`src/rtl/seqdet_pkg.sv`:
```
// Shared types and helpers for the programmable serial pattern detector.
package seqdet_pkg;

  typedef enum logic {S_IDLE, S_RUN} state_e;

  // Widest mask the helper can build; MAX_LEN must not exceed this.
  localparam int unsigned MASK_W = 32;

  function automatic int len_w(input int max_len);
    return $clog2(max_len + 1);
  endfunction

  function automatic logic [MASK_W-1:0] len_mask(input int unsigned len);
    logic [MASK_W-1:0] m;
    m = '0;
    for (int unsigned i = 0; i < MASK_W; i++) begin
      if (i < len) m[i] = 1'b1;
    end
    return m;
  endfunction

endpackage

```
`src/rtl/seqdet_history.sv`:
```
// Serial history shift register (newest bit in hist[0]) with a saturating fill count.
module seqdet_history #(
  parameter int MAX_LEN = 8,
  parameter int FILL_W  = 4
) (
  input  logic               clk,
  input  logic               reset,
  input  logic               clear,
  input  logic               shift,
  input  logic               fill_clr,
  input  logic               x,
  output logic [MAX_LEN-1:0] hist,
  output logic [FILL_W-1:0]  fill
);

  always_ff @(posedge clk) begin
    if (reset || clear) begin
      hist <= '0;
      fill <= '0;
    end else if (shift) begin
      hist <= {hist[MAX_LEN-2:0], x};
      // Non-overlapping match restarts the count; stale hist bits are masked by fill.
      if (fill_clr)
        fill <= '0;
      else if (fill != FILL_W'(MAX_LEN))
        fill <= fill + 1'b1;
    end
  end

endmodule

```
`src/rtl/seq_detector_prog.sv`:
```
// Runtime-programmable serial pattern detector with registered 1-cycle match pulse z.
// Optional saturating match counter built when SEQDET_COUNT_EN is defined.
module seq_detector_prog
  import seqdet_pkg::*;
#(
  parameter  int MAX_LEN = 8,
  parameter  int CNT_W   = 8,
  localparam int LEN_W   = len_w(MAX_LEN)
) (
  input  logic               clk,
  input  logic               reset,
  input  logic               cfg_load,
  input  logic [MAX_LEN-1:0] pat,
  input  logic [LEN_W-1:0]   pat_len,
  input  logic               overlap,
  input  logic               in_valid,
  input  logic               x,
  output logic               z,
  output logic               armed
`ifdef SEQDET_COUNT_EN
  ,
  output logic [CNT_W-1:0]   match_cnt
`endif
);

  state_e             state;
  logic [MAX_LEN-1:0] pat_q;
  logic [LEN_W-1:0]   len_q;
  logic               overlap_q;

  logic [MAX_LEN-1:0] hist;
  logic [LEN_W-1:0]   fill;
  logic [MAX_LEN-1:0] next_hist;
  logic [LEN_W:0]     fill_inc;
  logic [MASK_W-1:0]  mask;
  logic               sample;
  logic               len_legal;
  logic               match;

  // A config load in the same cycle wins over the data bit.
  assign sample    = in_valid && !cfg_load;
  assign len_legal = (pat_len != '0) && (pat_len <= LEN_W'(MAX_LEN));

  always_comb begin
    next_hist = (hist << 1) | MAX_LEN'(x);
    fill_inc  = {1'b0, fill} + 1'b1;
    mask      = len_mask(32'(len_q));
    match     = (state == S_RUN) && sample
             && (fill_inc >= {1'b0, len_q})
             && ((MASK_W'(next_hist) & mask) == (MASK_W'(pat_q) & mask));
  end

  seqdet_history #(
    .MAX_LEN (MAX_LEN),
    .FILL_W  (LEN_W)
  ) u_history (
    .clk      (clk),
    .reset    (reset),
    .clear    (cfg_load),
    .shift    (sample),
    .fill_clr (match && !overlap_q),
    .x        (x),
    .hist     (hist),
    .fill     (fill)
  );

  always_ff @(posedge clk) begin
    if (reset) begin
      state     <= S_IDLE;
      pat_q     <= '0;
      len_q     <= '0;
      overlap_q <= 1'b0;
      z         <= 1'b0;
      armed     <= 1'b0;
    end else if (cfg_load) begin
      pat_q     <= pat;
      len_q     <= pat_len;
      overlap_q <= overlap;
      z         <= 1'b0;
      state     <= len_legal ? S_RUN : S_IDLE;
      armed     <= len_legal;
    end else begin
      z <= match;
    end
  end

`ifdef SEQDET_COUNT_EN
  always_ff @(posedge clk) begin
    if (reset || cfg_load)
      match_cnt <= '0;
    else if (z && (match_cnt != '1))
      match_cnt <= match_cnt + 1'b1;
  end
`endif

endmodule

```
`config.mk`:
```
export PLATFORM = ihp-sg13g2
export DESIGN_NAME = seq_detector_prog
export DESIGN_NICKNAME = d
export VERILOG_FILES = /design/src/rtl/seqdet_pkg.sv /design/src/rtl/seqdet_history.sv /design/src/rtl/seq_detector_prog.sv
export SDC_FILE = /design/constraint.sdc
export NUM_CORES = 1
export LEC_CHECK = 0
export ABC_AREA = 1
export CORE_MARGIN = 20
export CORE_UTILIZATION = 56
export DETAILED_ROUTE_END_ITERATION = 10
export DONT_BUFFER_PORTS = 1
export GPL_TIMING_DRIVEN = 0
export PLACE_DENSITY = 0.77
export SYNTH_ARGS = -nofsm -noshare
export SYNTH_HDL_FRONTEND = slang
export SYNTH_HIERARCHICAL = 1
export SYNTH_SLANG_ARGS = --single-unit
export TNS_END_PERCENT = 50
```
`constraint.sdc`:
```
create_clock -name clk -period 1.15 [get_ports clk]
set_input_delay 0 -clock clk [delete_from_list [all_inputs] [get_ports clk]]
set_output_delay 0 -clock clk [all_outputs]
set_load 0.01 [all_outputs]
```
### Word level (Yosys, flattened, before mapping)

Index checks and enable logic that the tools add are counted.

* flip-flop bits (word level): 27
* output and inout port bits: 2

* add/sub/neg operators: 2
* order comparisons: 17
* eq/ne operators: 2
* multiplexer cells: 18
* bitwise logic cells: 3
* reductions and logical operators: 13

Operator list (count)
* 8-bit by 15-bit bitwise AND with 15-bit output: 2
* 4-bit < comparator, first input constant: 7
* 3-bit by 4-bit < comparator with 1-bit output, first input constant: 4
* 1-bit 2-to-1 mux: 16
* 15-bit equality test: 1
* 1-bit by 4-bit < comparator with 1-bit output, first input constant: 2
* 2-bit by 4-bit < comparator with 1-bit output, first input constant: 2
* 4-bit 2-to-1 mux: 2
* 8-bit by 1-bit OR with 8-bit output: 1
* 1-bit logical AND: 6
* 4-bit by 1-bit adder with 5-bit output, second input constant: 1
* 5-bit by 4-bit greater-or-equal comparator with 1-bit output: 1
* 4-bit by 1-bit adder with 4-bit output, second input constant: 1
* 4-bit less-or-equal comparator, second input constant: 1
* 4-bit inequality test, second input constant: 1
* 4-bit nonzero test: 1
* 1-bit logical NOT: 2
* 2-bit AND reduction: 1
* 2-bit nonzero test: 1
* 2-bit OR reduction: 1
* 1-bit logical OR: 1

### Logic depth before layout (Yosys ltp)

Gate-level depths: netlist of the first run.

* depth after elaboration: 8
* mapped depth: 14
* mapped depth without buffers: 14

### Modules after synthesis

The synthesis of the first run kept the hierarchy.

Modules (own cells, without submodules)
* seq_detector_prog: instances 1, cells each 124, area an instance 1652.9 µm², seq. area each 734.8 µm²
* seqdet_history: instances 1, cells each 68, area an instance 1050.5 µm², seq. area each 587.9 µm²

### Worst setup path after synthesis of the first run

No wires, ideal clock.

* path kind: reg2reg
* from: reg u_history.fill[0]
* to: reg u_history.fill[1]
* arrival time: 1.097 ns
* required time: 1.027 ns
* setup slack: -0.069 ns
* stages on the path, launching flop included: 13
* path buffers: 0
* cell sequence: dfrbpq_1 nand2_1 inv_1 nand3_1 a21oi_1 nand3_1 nor3_1 nor2_2 nand3_1 nand2_2 inv_1 nand2_1 a21oi_1

* longest elaborated chain between the ends: 7
* elaborated cells on any way between the ends: 11
* classes of those cells: add/sub (2); order compare (1); eq/ne (1); mux (2); reduce/logical (5)

RTL lines
* from (decl): line seqdet_history.sv:13 `output logic [FILL_W-1:0] fill`
* from (signal assigned): line seqdet_history.sv:26 `fill <= fill + 1'b1;`
* 4-bit by 1-bit adder with 5-bit output: line seq_detector_prog.sv:46 `fill_inc = {1'b0, fill} + 1'b1;`
* 5-bit by 4-bit greater-or-equal comparator with 1-bit output: line seq_detector_prog.sv:49 `&& (fill_inc >= {1'b0, len_q})`
* 1-bit logical AND: line seq_detector_prog.sv:49
* 1-bit logical AND: line seq_detector_prog.sv:50 `&& ((MASK_W'(next_hist) & mask) == (MASK_W'(pat_q) & mask));`
* 1-bit logical AND: line seq_detector_prog.sv:61 `.fill_clr (match && !overlap_q),`
* 2-bit nonzero test (no source line)
* 2-bit AND reduction (no source line)

Parallel ways exist; a longest one is shown, timed or not. The select of a mux whose other input is x is not followed.
A chain may end at the register's enable or synchronous reset.

### Worst setup path in the final report of the first run

* from: reg len_q[3]
* to: reg u_history.fill[2]

* longest elaborated chain between the ends: 8
* elaborated cells on any way between the ends: 40
* classes of those cells: order compare (16); eq/ne (1); mux (16); bitwise (2); reduce/logical (5)

RTL lines
* from (decl): line seq_detector_prog.sv:28 `logic [LEN_W-1:0] len_q;`
* from (signal assigned): line seq_detector_prog.sv:77 `len_q <= pat_len;`
* 1-bit by 4-bit < comparator with 1-bit output, or another cell as far along: line seqdet_pkg.sv:17 `if (i < len) m[i] = 1'b1;`
* 1-bit 2-to-1 mux: line seqdet_pkg.sv:17
* 8-bit by 15-bit bitwise AND with 15-bit output: line seq_detector_prog.sv:50
* 15-bit equality test: line seq_detector_prog.sv:50
* 1-bit logical AND *: line seq_detector_prog.sv:50
* 1-bit logical AND *: line seq_detector_prog.sv:61
* 2-bit nonzero test (no source line)
* 2-bit AND reduction (no source line)

Mark *: on every way between the ends. The rest lies on a longest branch, timed or not.

==> results.toml, run 1 <==
[floorplanning]
tap_cells = 0
boundaryPins = 20
die_w_um = 109
die_area_sq_um = 11800
core_area_sq_um = 4380
dieHeight_um = 109
placementRows = 17
start_util = 0.602

[placement]
dpl.cell_count = 219
dp_hpwl_um = 3640
pre_cts_ws_ns = -0.296
portBuffers = 0
place.gp.congestion = 0.500

[power]
p_sw_frac = 0.180
p_int_mw = 1.45
leakagePower_nw = 84.2
clockPowerShare = 0.162
switchingPower_uw = 317
vdd_drop_max_v = 0.00300
seq_power_share = 0.728
power_frac_comb = 0.111
power.density_nw_per_um2 = 520

[grt]
grt_max_degree = 9
gr-usage-metal4 = 0.00764
grt_pass1_wl_um = 8400
grt_pass1_vias = 1402
top_usage_layer = "Metal2"
use_metal3 = 0.0875
antenna_found_initial = 0
grt_overflow = 0
grt.total_usage = 0.0634
grt_use_metal2 = 0.171

[detailed_routing]
routedWlPerCell_um = 21.3
drt-metal2-wl_um = 2860
avgViaCountPerCell = 5.65
drtIter0Drc = 119
drc = 0
vias = 1453
drt-total-wl_um = 5460
wl_metal3_um = 2160
antenna_left = 0
metal4_length_um = 440
first_pass_iters = 4

[timing]
setup_violations = 4
drv_slew = 0
rsz0062_at_grt = "true"
skew_ns = 0.00494
slew_headroom = 0.921
fin_hold_ws_ns = 0.0937
worst_pin_slew_ns = 0.199
fanout_violations = 0
fin_tns_setup_ns = -0.926
hold_violations = 0
fin_ws_ns = -0.243
max_freq_mhz = 718
fin_crit_sh = 1.21
period_minus_slack_ns = 1.39

[yosys]
synth-warning-count = 4
syn_area_per_cell_sq_um = 13.9
syn_area_sq_um = 2640
syn_inst = 189

[setup_path]
crit_family = "simple AND/OR/NAND/NOR gates"
worstPathArrival_ns = 1.50
critPathLaunchType = "flop"
slowest_delay_ns = 0.23
path_cells = "inv_1 > nand2_1 > o21ai_1 > nor2_2 > nand2_2 > nand3_1 > nor3_2 > nor2_2 > nand3_1 > nand2_2 > buf_1 > a21oi_2 > nor2b_1"
slowest_stage = "dfrbpq_2"
path_max_fanout = 6
rrSetupSlack_ns = -0.24
end_kind = "flop"
critPathBufInv = 2
critPathKind = "flop to flop"
cp.required_ns = 1.26

[clocking]
numCtsBuffers = 5
path_clk_slew_ns = 0.08
cts_tree = "built"
cts-root-buf = "buf_2"
cts_buffer_depth = 2
cts.sinks = 26
htreeDepth = 2
insertion_delay_ns = 0.22

[run_status]
violations = "setup timing"
status = "complete, but fails checks"

[final_layout]
num_antenna_cells = 0
multiInputGateArea_sq_um = 1140
seq_area_sq_um = 1290
area_growth_pct = 28.6
drive_gt1_frac = 0.152
nets = 275
n_fill_cell = 189
instances_no_fill = 257
utilization = 0.774

[min_path]
min_path_type = "input pin to flop"

[run]
drv_cap = 0
cells in the final DEF, fill, tap and decap left out, types with 2 or more instances in the layout:
cell            n
inv_1          30
tiehi          26
nand2_1        25
a21oi_1        24
o21ai_1        23
buf_1          19
dfrbpq_1       19
dlygate4sd3_1  19
nor2_1         10
nor2_2          8
xor2_1          7
nand3_1         7
buf_2           7
dfrbpq_2        7
inv_2           5
nand2_2         4
buf_8           2
xnor2_1         2
nor2b_2         2
nor3_2          2
nor3_1          2
nor2b_1         2
area by class of cell:
type / instances / share of cell area
plain buffers: 6 / 0.0187
clock buffers: 5 / 0.0134
clock inverters: 2 / 0.00321
inverters: 33 / 0.0556
multi-input cells: 122 / 0.337
flip-flops and latches: 26 / 0.379
tie cells: 26 / 0.0556
repair buffers: 37 / 0.137
worst reg2reg max path, stage by stage (launching register included):
cell and delay, ns:
dfrbpq_2 0.23, inv_1 0.09, nand2_1 0.09, o21ai_1 0.07, nor2_2 0.06, nand2_2 0.04
nand3_1 0.13, nor3_2 0.17, nor2_2 0.06, nand3_1 0.06, nand2_2 0.12, buf_1 0.11
a21oi_2 0.05, nor2b_1 0.04
path summary, 6_finish.rpt:
path,start,to,cells past startpoint
worst max-delay path,len_q[3]$_SDFFE_PP0P_,u_history/fill[2]$_SDFFE_PP0P_,13
worst min-delay path,in_valid,u_history/fill[1]$_SDFFE_PP0P_,6
worst max register to register,len_q[3]$_SDFFE_PP0P_,u_history/fill[2]$_SDFFE_PP0P_,13
worst min register to register,u_history/hist[6]$_SDFFE_PP0P_,u_history/hist[6]$_SDFFE_PP0P_,2
state kept, by name (all words and copies together) (netlist names):
name and flops:
z 1, len_q 4, overlap_q 1, pat_q 8, armed 1, u_history/hist 7, u_history/fill 4
routing by layer:
metal	vias up	share of wire
Metal5	-	0
Metal4	0	0.081
Metal3	82	0.40
Metal2	647	0.52
Metal1	724	-
metrics by stage:
stage / area [sq um] / total power, mW
6_report: 3390 / 1.76
5_1_grt: 3390 / 1.82
4_1_cts: 3330 / 1.75
3_5_place_dp: 2870 / 1.44
3_3_place_gp: 2820 / 1.43
2_1_floorplan: 2820 / 1.41
power groups by stage:
stage | clock, mW | sequential (mW) | combinational [mW]
floorplan | 0 | 1.30 | 0.107
global placement | 0 | 1.31 | 0.124
detailed placement | 0 | 1.31 | 0.136
CTS | 0.290 | 1.28 | 0.180
global route | 0.326 | 1.28 | 0.214
finish | 0.285 | 1.28 | 0.195
repair_timing:
action | CTS | global route
hold buffers | 18 | 1
endpoints found under the setup margin | 4 | 12
gates resized for setup | 10 | 10
endpoints found under the hold margin | 18 | 1
pin swaps | 5 | 7
setup buffers | 10 | 7
No activity file was read; power rests on OpenSTA's default activity.
==> run 2, diff against run 1 <==
Settings changed: CORE_MARGIN 20 to default, CORE_UTILIZATION 56 to 60, PLACE_DENSITY 0.77 to 0.79.
Clock period 1.15 ns to 1.35 ns, I/O delays scaled along.
==> run 2 against run 1 <==
The flow still finishes with violations (setup timing). Sequential power shrank 15%. Register-to-register slack gained 0.22 ns. Wire length shrank 0.49%. Non-clock buffer count grew 13. Largest power group unchanged. Global-route usage grew 1.1 points. Core utilization grew 5.1 points. Clock-buffer cell count is the same. Cell count grew 5.1%. Critical path type unchanged. Clock power shrank 15%. Sequential share of layout area shrank 1.0 points.
==> results.toml, run 2 (synthesized netlist as in run 1, its figures left out) <==
[run_status]
status = "complete, but fails checks"
violations = "setup timing"

[setup_path]
critPathLaunch = "u_history/fill[0]$_SDFFE_PP0P_"
rrSetupSlack_ns = -0.02
path_cells = "buf_8 > nand2_2 > inv_2 > nand3_1 > a21oi_1 > nand3_1 > nor3_2 > nor2_2 > nand3_1 > nand2_2 > buf_1 > o21ai_1 > nor2_1"
path_max_fanout = 6
reg2reg_to = "u_history/fill[0]$_SDFFE_PP0P_"
end_kind = "flop"
crit-reg2reg-launch = "u_history/fill[0]$_SDFFE_PP0P_"
rr_worst_depth = 13
worstPathArrival_ns = 1.49
slowest_delay_ns = 0.22
critPathLaunchType = "flop"
critPathKind = "flop to flop"
cp.required_ns = 1.47
slowest_stage = "dfrbpq_2"
path_common_cell = "nand3_1"

[clocking]
path_clk_slew_ns = 0.08
cts_buffer_depth = 2
cts-root-buf = "buf_2"
htreeDepth = 2
numCtsBuffers = 5
cts.sinks = 26
insertion_delay_ns = 0.22
cts_tree = "built"

[detailed_routing]
drtIter0Drc = 95
avgViaCountPerCell = 5.50
drc = 0
first_pass_iters = 4
antenna_left = 0
vias = 1484
routedWlPerCell_um = 20.1
drt-total-wl_um = 5440

[placement]
dp_hpwl_um = 3340
pre_cts_ws_ns = -0.146
portBuffers = 0
place.gp.congestion = 0.495

[floorplanning]
start_util = 0.624
tap_cells = 0
die_area_sq_um = 10300
die_w_um = 101
boundaryPins = 20
core_area_sq_um = 4230
placementRows = 17
dieHeight_um = 101

[grt]
grt.total_usage = 0.0743
grt_pass1_wl_um = 8450
grt_max_degree = 9
grt_pass1_vias = 1339
grt_overflow = 0
antenna_found_initial = 0

[final_layout]
final_cell_mix = "buf_1, inv_1, nand2_1, tiehi, a21oi_1"
nets = 288
top_register = "pat_q"
largest_registers = "pat_q: 8 flops, u_history/hist: 7 flops"
num_antenna_cells = 0
largest_register_ff_count = 8
drive_gt1_frac = 0.141
final_common_cell = "buf_1"
area_growth_pct = 32.2

[min_path]
min_delay_worst_endpoint = "u_history/fill[3]$_SDFFE_PP0P_"
min_path_type = "input pin to flop"
whs_path_depth = 6
worstHoldStart = "in_valid"

[timing]
hold_violations = 0
skew_ns = 0.00992
rsz0062_at_grt = "true"
drv_slew = 0
worst_pin_slew_ns = 0.181
fanout_violations = 0
period_minus_slack_ns = 1.37
fin_crit_sh = 1.02
fin_ws_ns = -0.0217
slew_headroom = 0.928
max_freq_mhz = 729
fin_hold_ws_ns = 0.111
fin_tns_setup_ns = -0.0333
setup_violations = 2

[power]
power.total_mw = 1.51
vdd_drop_max_v = 0.00357
leakagePower_nw = 73.8
power.density_nw_per_um2 = 433

[run]
drv_cap = 0
==> run 2: cell count changes in the layout (fill, tap and decap cells not counted), sizes merged <==
cell	delta
dlygate4sd3	+1
buf	+12
==> run 2: worst max-delay path by stage <==
stage,end,cells past startpoint
finish,u_history/fill[0]$_SDFFE_PP0P_,13
global route,u_history/fill[0]$_SDFFE_PP0P_,13
CTS,u_history/fill[0]$_SDFFE_PP0P_,13
detailed placement,u_history/fill[0]$_SDFFE_PP0P_,13
global placement,u_history/fill[0]$_SDFFE_PP0P_,12
floorplan,u_history/fill[1]$_SDFFE_PP0P_,12
==> run 2: per-stage QoR <==
stage | instances | util | instance area, sq um
floorplan | 213 | - | 2810
global placement | 213 | 0.665 | 2810
detailed placement | 219 | 0.675 | 2850
CTS | 255 | 0.783 | 3310
global route | 270 | 0.825 | 3490
finish | 270 | 0.825 | 3490
==> run 2: what timing repair did <==
item	in CTS	in global routing
cloned	0	0
pin swaps	2	13
endpoints found under the setup margin	4	5
setup buffers	10	17
gates resized for setup	4	18
hold buffers	19	1
endpoints found under the hold margin	19	1
==> run 2: routing by layer <==
metal,GRT usage,vias up,wire [um]
Metal1,-,755,-
Metal5,0,-,31
Metal4,0,3,593
Metal3,0.0944,86,1920
Metal2,0.221,640,2890
==> run 2: cell type report <==
cell class,count,area (sq um)
plain buffers,6,63.5
clock buffers,5,45.4
clock inverters,2,10.9
fillers,151,740
inverters,33,191
multi-input cells,122,1140
flip-flops and latches,26,1290
tie cells,26,189
repair buffers,50,561
==> run 2: critical path, delay by kind of cell, from the launching register on <==
kind	cells	cell delay, ns
simple gates	8	0.66
flops	1	0.22
buf+inv	3	0.21
compound gates	2	0.18
==> run 2: where the power goes <==
part / internal [mW] / total (mW) / switching (mW)
Combinational: 0.0847 / 0.175 / 0.0906
Clock: 0.0791 / 0.243 / 0.164
Sequential: 1.07 / 1.09 / 0.0199
==> run 3, diff against run 2 <==
--- a/config.mk
+++ b/config.mk
@@ -10,6 +10,6 @@
 export DETAILED_ROUTE_END_ITERATION = 10
 export DONT_BUFFER_PORTS = 1
-export GPL_TIMING_DRIVEN = 0
 export PLACE_DENSITY = 0.79
+export SETUP_SLACK_MARGIN = 0.02
 export SYNTH_ARGS = -nofsm -noshare
 export SYNTH_HDL_FRONTEND = slang
==> constraint.sdc (replaced) <==
create_clock -name clk -period 1.35 [get_ports clk]
set_input_delay 0.27 -clock clk [delete_from_list [all_inputs] [get_ports clk]]
set_output_delay 0.27 -clock clk [all_outputs]
set_load 0.01 [all_outputs]
==> run 3 against run 2 <==
Total power down 4.6%. Hold slack worse by 0.0032 ns. Core utilization down 13 points. Worst setup slack better by 0.13 ns. Cell count down 16%. Clock skew down 0.0061 ns. Critical path depth down 1. The run now ends clean. Sequential power about the same. Clock-buffer cell count unchanged. Global-route usage down 1.5 points.
==> results.toml, run 3 (synthesized netlist as in run 1, its figures left out) <==
[final_layout]
n_fill_cell = 223
utilization = 0.699
area_growth_pct = 12.0
design_area_sq_um = 2950
num_antenna_cells = 0
final_cell_mix = "inv_1, nand2_1, tiehi"
largest_registers = "pat_q: 8 flops, u_history/hist: 7 flops"
final_common_cell = "inv_1"
nets = 246
top_register = "pat_q"
drive_gt1_frac = 0.136
largest_register_ff_count = 8
multiInputGateArea_sq_um = 1130
instances_no_fill = 228
seq_area_sq_um = 1290

[detailed_routing]
wl_metal3_um = 1740
drtIter0Drc = 74
drc = 0
avgViaCountPerCell = 5.39
dr.max_layer_used = "Metal4"
drt-metal2-wl_um = 2240
antenna_left = 0
drt-total-wl_um = 4100
metal4_length_um = 124
vias = 1230
first_pass_iters = 4
routedWlPerCell_um = 18.0

[floorplanning]
boundaryPins = 20
tap_cells = 0
core_area_sq_um = 4230
start_util = 0.624
dieHeight_um = 101
die_area_sq_um = 10300
die_w_um = 101
placementRows = 17

[placement]
portBuffers = 0
place.gp.congestion = 0.497
pre_cts_ws_ns = 0.0310
dpl.cell_count = 215
dp_hpwl_um = 3190
dpl_cell_area_sq_um = 2810

[clocking]
numCtsBuffers = 5
insertion_delay_ns = 0.21
cts-root-buf = "buf_2"
postCtsHoldBufs = 0
htreeDepth = 2
path_clk_slew_ns = 0.08
cts_buffer_depth = 2
cts_tree = "built"
cts.sinks = 26

[grt]
antenna_found_initial = 0
grt_pass1_wl_um = 6660
grt_overflow = 0
grt_max_degree = 30
grt_pass1_vias = 1174
grt.total_usage = 0.0589

[timing]
worst_pin_slew_ns = 0.175
drv_slew = 0
rsz0062_at_grt = "true"
skew_ns = 0.00381
period_minus_slack_ns = 1.24
fin_crit_sh = 0.921
max_freq_mhz = 805
slew_headroom = 0.930
fin_ws_ns = 0.107
fanout_violations = 0
setup_violations = 0
hold_violations = 0
fin_tns_setup_ns = 0
fin_hold_ws_ns = 0.108

[setup_path]
cp.required_ns = 1.46
worstPathArrival_ns = 1.35
critPathLaunch = "len_q[1]$_SDFFE_PP0P_"
crit-reg2reg-launch = "len_q[1]$_SDFFE_PP0P_"
reg2reg_to = "u_history/fill[3]$_SDFFE_PP0P_"
slowest_stage = "dfrbpq_2"
path_max_fanout = 6
rrSetupSlack_ns = 0.11
slowest_delay_ns = 0.21
endpoint = "u_history/fill[3]$_SDFFE_PP0P_"
end_kind = "flop"
rr_worst_depth = 12
critPathLaunchType = "flop"
path_cells = "nor2_2 > nor2b_2 > nor2_1 > nand2_1 > nand3_1 > nor3_2 > nor2_2 > nand3_1 > nand2_2 > nand2_2 > nor2b_1 > nor2b_1"
critPathKind = "flop to flop"

[run]
drv_cap = 0

[power]
vdd_drop_max_v = 0.00350
power.density_nw_per_um2 = 488
power.total_mw = 1.44
leakagePower_nw = 89.0

[min_path]
whs_path_depth = 1
min_path_type = "input pin to flop"

[run_status]
status = "complete, no violations"
-- run 3: cell count changes in the layout (fill, tap and decap cells not counted), sizes merged --
cell,before,now
buf,41,19
dlygate4sd3,20,0
-- run 3: where the power goes --
group	total, mW	internal [mW]	switching [mW]
logic	0.112	0.0439	0.0684
registers	1.09	1.07	0.0184
clock network	0.237	0.0790	0.158
total	1.44	1.20	0.245
-- run 3: critical path: cells and delay by family (launching register included) --
family | cells | cell delay [ns]
simple gates | 12 | 0.94
flops | 1 | 0.21
-- run 3: repair_timing --
action / CTS / global route
setup buffers: 0 / 6
resized for setup: 0 / 16
endpoints found under the setup margin: 0 / 4
-- run 3: worst min path at each step --
| stage | start | endpoint | slack (ns) |
|---|---|---|---|
| floorplan | u_history/hist[6]$_SDFFE_PP0P_ | u_history/hist[6]$_SDFFE_PP0P_ | 0.28 |
| global placement | u_history/hist[0]$_SDFFE_PP0P_ | u_history/hist[1]$_SDFFE_PP0P_ | 0.31 |
| detailed placement | u_history/hist[6]$_SDFFE_PP0P_ | u_history/hist[6]$_SDFFE_PP0P_ | 0.31 |
| CTS | reset | armed$_SDFFE_PP0P_ | 0.09 |
| global route | reset | armed$_SDFFE_PP0P_ | 0.07 |
| finish | reset | armed$_SDFFE_PP0P_ | 0.11 |
-- run 3: area by class of cell --
type / count / area share
multi-input cells: 122 / 0.384
tie cells: 26 / 0.0639
inverters: 33 / 0.0627
clock inverters: 2 / 0.00369
repair buffers: 14 / 0.0350
flip-flops and latches: 26 / 0.436
clock buffers: 5 / 0.0154
-- run 3: metal layers --
layer   up-vias  global-route usage
Metal1      669                   -
Metal2      536               0.159
Metal3       25              0.0868
Metal4        0                   0
Metal5        -                   0
